$ cat src/rtl/mem_refill_arbiter_pkg.sv
// Shared types for the memory refill arbiter: FSM states and owner encoding.
package mem_refill_arbiter_pkg;

  typedef enum logic [1:0] {
    IDLE,
    REQ,
    RD_BURST,
    WR_BURST
  } mem_arb_state_t;

  typedef enum logic {
    OWNER_IC,
    OWNER_DC
  } mem_owner_t;

endpackage

$ cat src/rtl/mem_refill_arbiter_picker.sv
// Combinational owner picker for the memory refill arbiter.
// Build option: MEM_ARB_FAIR_EN selects round-robin between the two caches;
// when undefined the D-cache has fixed priority on a tie.
module mem_arb_picker
  import mem_refill_arbiter_pkg::*;
(
  input  logic       ic_valid,
  input  logic       dc_valid,
  input  mem_owner_t last_owner,
  output logic       grant_valid,
  output mem_owner_t grant_owner
);

`ifndef MEM_ARB_FAIR_EN
  // last_owner only matters for round-robin; keep it visibly consumed.
  logic unused_last_owner;
  assign unused_last_owner = last_owner;
`endif

  // Choose which requester owns the next burst.
  always_comb begin
    // NOTE: every output gets a default first so no path leaves it unassigned (no latch).
    grant_valid = ic_valid | dc_valid;
    grant_owner = OWNER_IC;
`ifdef MEM_ARB_FAIR_EN
    if (ic_valid && dc_valid) begin
      grant_owner = (last_owner == OWNER_IC) ? OWNER_DC : OWNER_IC;
    end else if (dc_valid) begin
      grant_owner = OWNER_DC;
    end
`else
    if (dc_valid) begin
      grant_owner = OWNER_DC;
    end
`endif
  end

endmodule

$ cat src/rtl/mem_refill_arbiter.sv
// Shares one external memory port between I-cache refills and D-cache
// refills/writebacks, one line burst at a time.
// Build option: MEM_ARB_FAIR_EN (round-robin instead of D-cache priority),
// handled entirely inside mem_arb_picker.
module mem_refill_arbiter
  import mem_refill_arbiter_pkg::*;
#(
  parameter int ADDR_W     = 26,
  parameter int DATA_W     = 32,
  parameter int LINE_WORDS = 4
) (
  input  logic              clk,
  input  logic              rst_n,
  input  logic              ic_req_valid,
  input  logic [ADDR_W-1:0] ic_req_addr,
  output logic              ic_req_ready,
  output logic [DATA_W-1:0] ic_rdata,
  output logic              ic_rdata_valid,
  input  logic              dc_req_valid,
  input  logic              dc_req_write,
  input  logic [ADDR_W-1:0] dc_req_addr,
  output logic              dc_req_ready,
  input  logic [DATA_W-1:0] dc_wdata,
  output logic              dc_wdata_ready,
  output logic [DATA_W-1:0] dc_rdata,
  output logic              dc_rdata_valid,
  output logic              mem_req_valid,
  output logic              mem_req_write,
  output logic [ADDR_W-1:0] mem_req_addr,
  input  logic              mem_req_ready,
  output logic [DATA_W-1:0] mem_wdata,
  output logic              mem_wdata_valid,
  input  logic              mem_wdata_ready,
  input  logic [DATA_W-1:0] mem_rdata,
  input  logic              mem_rdata_valid,
  output logic              busy
);

  localparam int CNT_W = $clog2(LINE_WORDS);
  localparam logic [CNT_W-1:0] LAST_BEAT = CNT_W'(LINE_WORDS - 1);

  mem_arb_state_t    state_q, state_d;
  mem_owner_t        owner_q, owner_d;
  mem_owner_t        last_owner_q, last_owner_d;
  logic [ADDR_W-1:0] addr_q, addr_d;
  logic              write_q, write_d;
  logic [CNT_W-1:0]  cnt_q, cnt_d;

  logic       grant_valid;
  mem_owner_t grant_owner;

  mem_arb_picker u_picker (
    .ic_valid    (ic_req_valid),
    .dc_valid    (dc_req_valid),
    .last_owner  (last_owner_q),
    .grant_valid (grant_valid),
    .grant_owner (grant_owner)
  );

  // State register; reset abandons any burst in flight.
  always_ff @(posedge clk) begin
    // NOTE: non-blocking assignments so every flop samples pre-edge values.
    if (!rst_n) begin
      state_q      <= IDLE;
      owner_q      <= OWNER_IC;
      last_owner_q <= OWNER_IC;
      addr_q       <= '0;
      write_q      <= 1'b0;
      cnt_q        <= '0;
    end else begin
      state_q      <= state_d;
      owner_q      <= owner_d;
      last_owner_q <= last_owner_d;
      addr_q       <= addr_d;
      write_q      <= write_d;
      cnt_q        <= cnt_d;
    end
  end

  // Next-state: grant, hold request, count beats, return to IDLE after last beat.
  always_comb begin
    state_d      = state_q;
    owner_d      = owner_q;
    last_owner_d = last_owner_q;
    addr_d       = addr_q;
    write_d      = write_q;
    cnt_d        = cnt_q;
    unique case (state_q)
      IDLE: begin
        if (grant_valid) begin
          owner_d      = grant_owner;
          last_owner_d = grant_owner;
          if (grant_owner == OWNER_DC) begin
            addr_d  = dc_req_addr;
            write_d = dc_req_write;
          end else begin
            addr_d  = ic_req_addr;
            write_d = 1'b0;
          end
          state_d = REQ;
        end
      end
      REQ: begin
        if (mem_req_ready) begin
          cnt_d   = '0;
          state_d = write_q ? WR_BURST : RD_BURST;
        end
      end
      RD_BURST: begin
        if (mem_rdata_valid) begin
          cnt_d = cnt_q + CNT_W'(1);
          if (cnt_q == LAST_BEAT) state_d = IDLE;
        end
      end
      WR_BURST: begin
        if (mem_wdata_ready) begin
          cnt_d = cnt_q + CNT_W'(1);
          if (cnt_q == LAST_BEAT) state_d = IDLE;
        end
      end
      default: state_d = IDLE;
    endcase
  end

  // Outputs: grant pulses, request presentation and beat steering by state.
  always_comb begin
    ic_req_ready    = 1'b0;
    dc_req_ready    = 1'b0;
    ic_rdata        = '0;
    ic_rdata_valid  = 1'b0;
    dc_rdata        = '0;
    dc_rdata_valid  = 1'b0;
    dc_wdata_ready  = 1'b0;
    mem_req_valid   = 1'b0;
    mem_req_write   = 1'b0;
    mem_req_addr    = '0;
    mem_wdata       = '0;
    mem_wdata_valid = 1'b0;
    busy            = (state_q != IDLE);
    unique case (state_q)
      IDLE: begin
        // A grant made while reset is asserted would not be latched, so suppress it.
        ic_req_ready = rst_n && grant_valid && (grant_owner == OWNER_IC);
        dc_req_ready = rst_n && grant_valid && (grant_owner == OWNER_DC);
      end
      REQ: begin
        mem_req_valid = 1'b1;
        mem_req_write = write_q;
        mem_req_addr  = addr_q;
      end
      RD_BURST: begin
        if (owner_q == OWNER_IC) begin
          ic_rdata       = mem_rdata;
          ic_rdata_valid = mem_rdata_valid;
        end else begin
          dc_rdata       = mem_rdata;
          dc_rdata_valid = mem_rdata_valid;
        end
      end
      WR_BURST: begin
        mem_wdata       = dc_wdata;
        mem_wdata_valid = 1'b1;
        dc_wdata_ready  = mem_wdata_ready;
      end
      default: ;
    endcase
  end

endmodule

$ cat config.mk
export PLATFORM = asap7
export DESIGN_NAME = mem_refill_arbiter
export DESIGN_NICKNAME = d
export VERILOG_FILES = /design/src/rtl/mem_refill_arbiter_pkg.sv /design/src/rtl/mem_refill_arbiter_picker.sv /design/src/rtl/mem_refill_arbiter.sv
export SDC_FILE = /design/constraint.sdc
export NUM_CORES = 1
export LEC_CHECK = 0
export ABC_AREA = 1
export BUFFER_PORTS_ARGS = -buffer_cell BUFx3_ASAP7_75t_R
export CAP_MARGIN = 20
export CORE_AREA = 1.5 1.5 12.1 12.3
export CORNER = TC
export CTS_CLUSTER_DIAMETER = 20
export DETAILED_ROUTE_END_ITERATION = 8
export DIE_AREA = 0 0 13.6 13.8
export PLACE_DENSITY = 0.77
export SYNTH_ARGS = -nofsm -noshare
export SYNTH_HDL_FRONTEND = slang
export SYNTH_HIERARCHICAL = 1
export SYNTH_MINIMUM_KEEP_SIZE = 0
export SYNTH_SLANG_ARGS = --single-unit
$ cat constraint.sdc
# times in ps, capacitances in fF
create_clock -name clk -period 350 [get_ports clk]
set_input_delay 0 -clock clk [delete_from_list [all_inputs] [get_ports clk]]
set_output_delay 0 -clock clk [all_outputs]
set_load 2 [all_outputs]
==> results of run 1 <==
through the flow:
stage | worst slack [ps] | util [%] | cell area [sq um]
after global routing | 6.05 | 56.5 | 63.0
after CTS | 24.1 | 56.5 | 63.0
after detailed placement | 80.8 | 54.0 | 60.2
final | 22.8 | 56.5 | 63.0
after global placement | 85.2 | 54.0 | 60.2
after floorplan | 125 | - | 38.3
metal layers:
layer / track usage (%) / up-vias / wire length, um
M1: - / 1682 / -
M6: 0 / 0 / 0
M2: 17.4 / 2051 / 513
M4: 7.18 / 82 / 261
M5: 2.91 / 0 / 74
M7: 0 / - / 0
M3: 15.2 / 352 / 580
cells in the final DEF, fill, tap and decap left out:
cell	Yosys	routed
NAND2x2	2	2
AO22x1	1	1
OAI21x1	2	2
NAND3x1	4	4
INVx3	1	1
BUFx6f	2	2
NOR2x1	34	34
OA211x2	26	26
AND3x1	68	68
INVx5	1	1
AOI21x1	6	6
BUFx4f	0	2
INVx1	10	10
INVx2	4	4
AOI22x1	1	1
BUFx3	7	256
NOR2x2	2	2
NOR3x1	2	2
AO21x1	30	30
DFFHQNx1	32	32
NAND2x1	28	28
BUFx2	23	35
AND2x2	60	60
flip-flops by register name, summed over array words and instances (netlist names):
register,count
addr_q,26
write_q,1
last_owner_q,1
cnt_q,2
state_q,2
cells in the mapped netlist, types with 2 or more instances:
| library cell | n |
|---|---|
| BUFx3 | 7 |
| BUFx12f | 2 |
| OA211x2 | 26 |
| NOR2x2 | 2 |
| NOR2x1 | 34 |
| OAI21x1 | 2 |
| NOR3x1 | 2 |
| AND3x1 | 68 |
| INVx2 | 4 |
| NAND2x2 | 2 |
| NAND2x1 | 28 |
| AO21x1 | 30 |
| DFFHQNx1 | 32 |
| BUFx2 | 23 |
| NAND3x1 | 4 |
| BUFx6f | 2 |
| INVx1 | 10 |
| AOI21x1 | 6 |
| AND2x2 | 60 |
kinds of logic after synthesis:
kind of cell / synth area share (%)
simple gates: 47.4
compound gates: 17.9
buf+inv: 10.3
flops: 24.4
power by group:
| group | internal, mW | switching [mW] |
|---|---|---|
| Sequential | 0.170 | 0.0351 |
| Clock | 0.0249 | 0.0344 |
| Combinational | 0.180 | 0.209 |
repair_timing:
action                                  CTS  global route
endpoints found under the setup margin    0             0
hold endpoints to repair                 28             0
hold buffers                             30             0
path summary, 6_finish.rpt:
| check | start | cells past startpoint | slack, ps | endpoint |
|---|---|---|---|---|
| setup / recovery | state_q[1] | 6 | 23 | mem_req_addr[8] |
| hold / removal | dc_req_addr[11] | 4 | 10 | addr_q[11] |
| hold reg to reg | cnt_q[1] | 2 | 72 | cnt_q[1] |
| setup reg to reg | state_q[1] | 4 | 72 | addr_q[8] |
tightest hold or removal path: stages:
cell	delay, ps
BUFx3	13
AND2x2	17
AO21x1	16
OA211x2	30
layout make-up:
class	instances	area (sq um)	share of cell area, %
Clock buffer	7	0.598	0.950
Inverter	16	0.846	1.34
Multi-Input combinational cell	266	25.0	39.8
Sequential cell	32	9.33	14.8
Tap cell	78	2.27	3.61
Timing Repair Buffer	288	24.9	39.5
==> run_results.csv, run 1 <==
group,metric,value,unit
cts,cts_resized,0,
logic_synthesis,syn_area,38.3,sq um
flow_run,cap_violations,0,
placement,dp.cells,650,
timing,worstMarginPinSlew,216,ps
drt,wl_per_cell,2.08,um
floorplan,initial_core_util,34.4,%
drt,vias,4167,
cts,cts.htree.levels,2,
critical_path,crit_fanout,14,
cts,clk_latency,49,ps
timing,fin_tns_setup,0,ps
global_routing,grt_pass1_wl,2.09,mm
hold_path,hold_class,"input port to flip-flop",
outcome,status,"finished, final reports clean",
timing,fin_crit_sh,93.5,%
critical_path,path_delay_family,"buffers and inverters",
timing,maxSlewHeadroom,32.5,%
timing,timing.final.max_slew_violations,0,
logic_synthesis,ys_async_sr_fraction,0,%
placement,globalplace.congestion,0.538,
logic_synthesis,synth.yosys.warnings,33,
drt,dr.pass1.iters,3,
logic_synthesis,yosys.area.top_type,"DFFHQNx1",
cells_and_area,stdcell_count,687,
cells_and_area,nets,733,
floorplan,core,111,sq um
cts,cts_setup_buffers,0,
cts,ctsRootBufferMaster,"BUFx2",
drt,wl,1.43,mm
critical_path,critPathRequiredTime,350,ps
cts,path_clk_slew,29,ps
critical_path,crit_path_end_kind,"output pin",
global_routing,grt-ovfl-total,0,
placement,dp_hpwl,1.19,mm
global_routing,grt_usage,8.58,%
cts,cts_buffers,5,
cts,clk_path_buf_depth,2,
global_routing,grt_max_degree,67,
critical_path,criticalPathCategory,"flip-flop to output pin",
logic_synthesis,syn_avg_cell_area,0.110,sq um
critical_path,critPathBufInv,4,
cts,cts_tree,"done",
global_routing,grt_pass1_vias,3873,
timing,rsz0062_at_grt,"no",
critical_path,slowest_delay,92,ps
floorplan,die_w,13.6,um
timing,period_needed,327,ps
cells_and_area,area_delta_synth_final,64.3,%
logic_synthesis,synth_top_area_share,24.4,%
power,power_leakage,71.8,nW
power,power.density,10400,nW/um^2
logic_synthesis,synth_top_flop_cell,"DFFHQNx1",
logic_synthesis,ys_top_cells_by_area,"DFFHQNx1 24%, AND3x1 16%, AND2x2 14%",
cells_and_area,diodes,0,
drt,dr.first_iter.drc_count,96,
drt,viasPerCell,6.07,
floorplan,die-area,188,sq um
cells_and_area,drive_above_1_share,64.2,%
timing,hold_violations,0,
logic_synthesis,syn_nets,472,
cells_and_area,nFillCells,586,
cts,cts_sinks,32,
timing,fin_skew,3.41,ps
critical_path,crit_chain,"INVx3, NOR2x2, INVx2, BUFx6f, NOR2x1, BUFx3",
logic_synthesis,yosysUniqueCellTypes,23,
floorplan,pin_count,255,
floorplan,die_h,13.8,um
logic_synthesis,ys_seq_elements,32,
timing,max_freq,3060,MHz
floorplan,num_rows,39,
critical_path,setup.worst_path.start_class,"flip-flop",
logic_synthesis,syn_inst,348,
drt,final_antenna_net_count,0,
timing,finalSetupViolations,0,
critical_path,arrival,327,ps
power,power,0.654,mW
placement,io_buffers,254,
drt,drc,0,
power,vdd_drop_max,4.28,mV
critical_path,cp_slowest_cell,"DFFHQNx1",
logic_synthesis,yosysSeqAreaShare,24.4,%
timing,holdWs,9.83,ps
No activity file was read; power rests on OpenSTA's default activity.
==> inputs of run 2 (changes only) <==
CELL_PAD_IN_SITES_DETAIL_PLACEMENT = 1   (was not set)
CELL_PAD_IN_SITES_GLOBAL_PLACEMENT = 1   (was not set)
CORE_AREA = 1.5 1.5 13 13.2   (was 1.5 1.5 12.1 12.3)
DIE_AREA = 0 0 14.5 14.7   (was 0 0 13.6 13.8)
PLACE_DENSITY = 0.91   (was 0.77)
TNS_END_PERCENT = 50   (was not set)
==> run_results.csv, run 2 (synthesis results as in run 1) <==
group,metric,value,unit
cells_and_area,drive_above_1_share,64.1,%
timing,maxSlewHeadroom,31.1,%
drt,dr.first_iter.drc_count,139,
cts,cts_tree,"done",
timing,period_needed,318,ps
global_routing,grt_pass1_wl,2.40,mm
cts,cts_setup_buffers,0,
critical_path,critPathRequiredTime,350,ps
flow_run,cap_violations,0,
cells_and_area,largest_reg_flops,26,
global_routing,grt_max_degree,67,
global_routing,grt_pass1_vias,4255,
cells_and_area,area_delta_synth_final,65.9,%
drt,wl,1.62,mm
global_routing,grt_usage,8.85,%
timing,fin_tns_setup,0,ps
cells_and_area,design_area,63.6,sq um
critical_path,arrival,318,ps
drt,wl_m2,583,um
hold_path,hold_class,"input port to flip-flop",
critical_path,crit_path_end_kind,"output pin",
global_routing,grt-ovfl-total,0,
timing,timing.final.max_slew_violations,0,
timing,hold_violations,0,
drt,final_antenna_net_count,0,
floorplan,core,130,sq um
cts,ctsRootBufferMaster,"BUFx4",
cts,clk_path_buf_depth,2,
floorplan,initial_core_util,29.5,%
floorplan,die-area,213,sq um
timing,fin_crit_sh,90.7,%
cells_and_area,nets,732,
cells_and_area,nFillCells,994,
drt,vias,4298,
timing,fin_skew,2.61,ps
cts,cts_sinks,32,
outcome,status,"finished, final reports clean",
cts,cts.htree.levels,2,
drt,wl_m4,254,um
timing,finalSetupViolations,0,
cells_and_area,largest_registers,"addr_q: 26 flops, cnt_q: 2 flops, state_q: 2 flops",
power,power.density,11000,nW/um^2
cells_and_area,final_common_cell,"BUFx3",
cells_and_area,top_register,"addr_q",
cts,cts_buffers,5,
drt,wl_per_cell,2.34,um
critical_path,setup.worst_path.start_class,"flip-flop",
placement,place_area,60.2,sq um
cts,clk_latency,54,ps
floorplan,pin_count,255,
critical_path,crit_fanout,66,
drt,dr_wl_m3,699,um
floorplan,num_rows,42,
drt,viasPerCell,6.21,
timing,max_freq,3150,MHz
timing,rsz0062_at_grt,"no",
drt,drc,0,
floorplan,die_h,14.7,um
placement,dp_hpwl,1.29,mm
floorplan,die_w,14.5,um
cts,path_clk_slew,22,ps
cells_and_area,diodes,0,
placement,io_buffers,254,
power,power_leakage,72.6,nW
cells_and_area,layout_common_cells,"256 x BUFx3, 68 x AND3x1, 60 x AND2x2",
drt,dr.pass1.iters,4,
placement,globalplace.congestion,0.567,
critical_path,criticalPathCategory,"flip-flop to output pin",
timing,worstMarginPinSlew,220,ps
power,vdd_drop_max,3.43,mV
[run 2: critical path, stage by stage, from the launching register on]
cell      delay, ps
DFFHQNx1         80
INVx1            43
NOR2x1           21
BUFx6f           44
AND3x1           40
BUFx3            22
[run 2: final cells by class]
cell class	count	area, sq um	share of cell area [%]
Tap cell	84	2.45	3.85
Multi-Input combinational cell	266	25.0	39.4
Inverter	16	0.860	1.35
Timing Repair Buffer	287	24.7	38.9
Clock buffer	7	1.15	1.81
Sequential cell	32	9.33	14.7
[run 2: per-layer routing]
layer | global-route usage, % | vias to the layer above | share of wire, %
M1 | - | 1680 | -
M2 | 17.6 | 2149 | 36
M3 | 16.9 | 379 | 43
M4 | 6.36 | 90 | 16
M5 | 2.51 | 0 | 5.0
M6 | 0 | 0 | 0
M7 | 0 | - | 0
[run 2: report_power, final]
group          internal (mW)  switching [mW]
logic                  0.177           0.213
clock network         0.0662          0.0387
registers              0.170          0.0364
[run 2: what timing repair did]
action | in CTS | in global routing
endpoints found under the hold margin | 28 | 0
hold buffers | 30 | 0
endpoints found under the setup margin | 0 | 5
gates resized for setup | 0 | 1
[run 2: worst paths after layout]
kind | slack (ps) | start | cells past startpoint | to
worst max-delay path | 32 | state_q[0] | 5 | dc_rdata[23]
worst max register to register | 78 | state_q[1] | 5 | addr_q[13]
worst min-delay path | 8 | dc_req_addr[18] | 4 | addr_q[18]
worst min register to register | 72 | cnt_q[1] | 2 | cnt_q[1]
[run 2: metrics by stage]
step	hold WS [ps]	power [mW]	util, %	setup WS, ps	instances
after CTS	7.20	0.704	48.9	10.0	692
after global routing	7.15	0.727	49.0	21.3	692
final	7.62	0.702	49.0	32.5	692
after detailed placement	22.9	0.595	46.4	71.4	655
after global placement	22.6	0.587	46.4	83.7	655
after floorplan	7.09	0.502	-	125	348
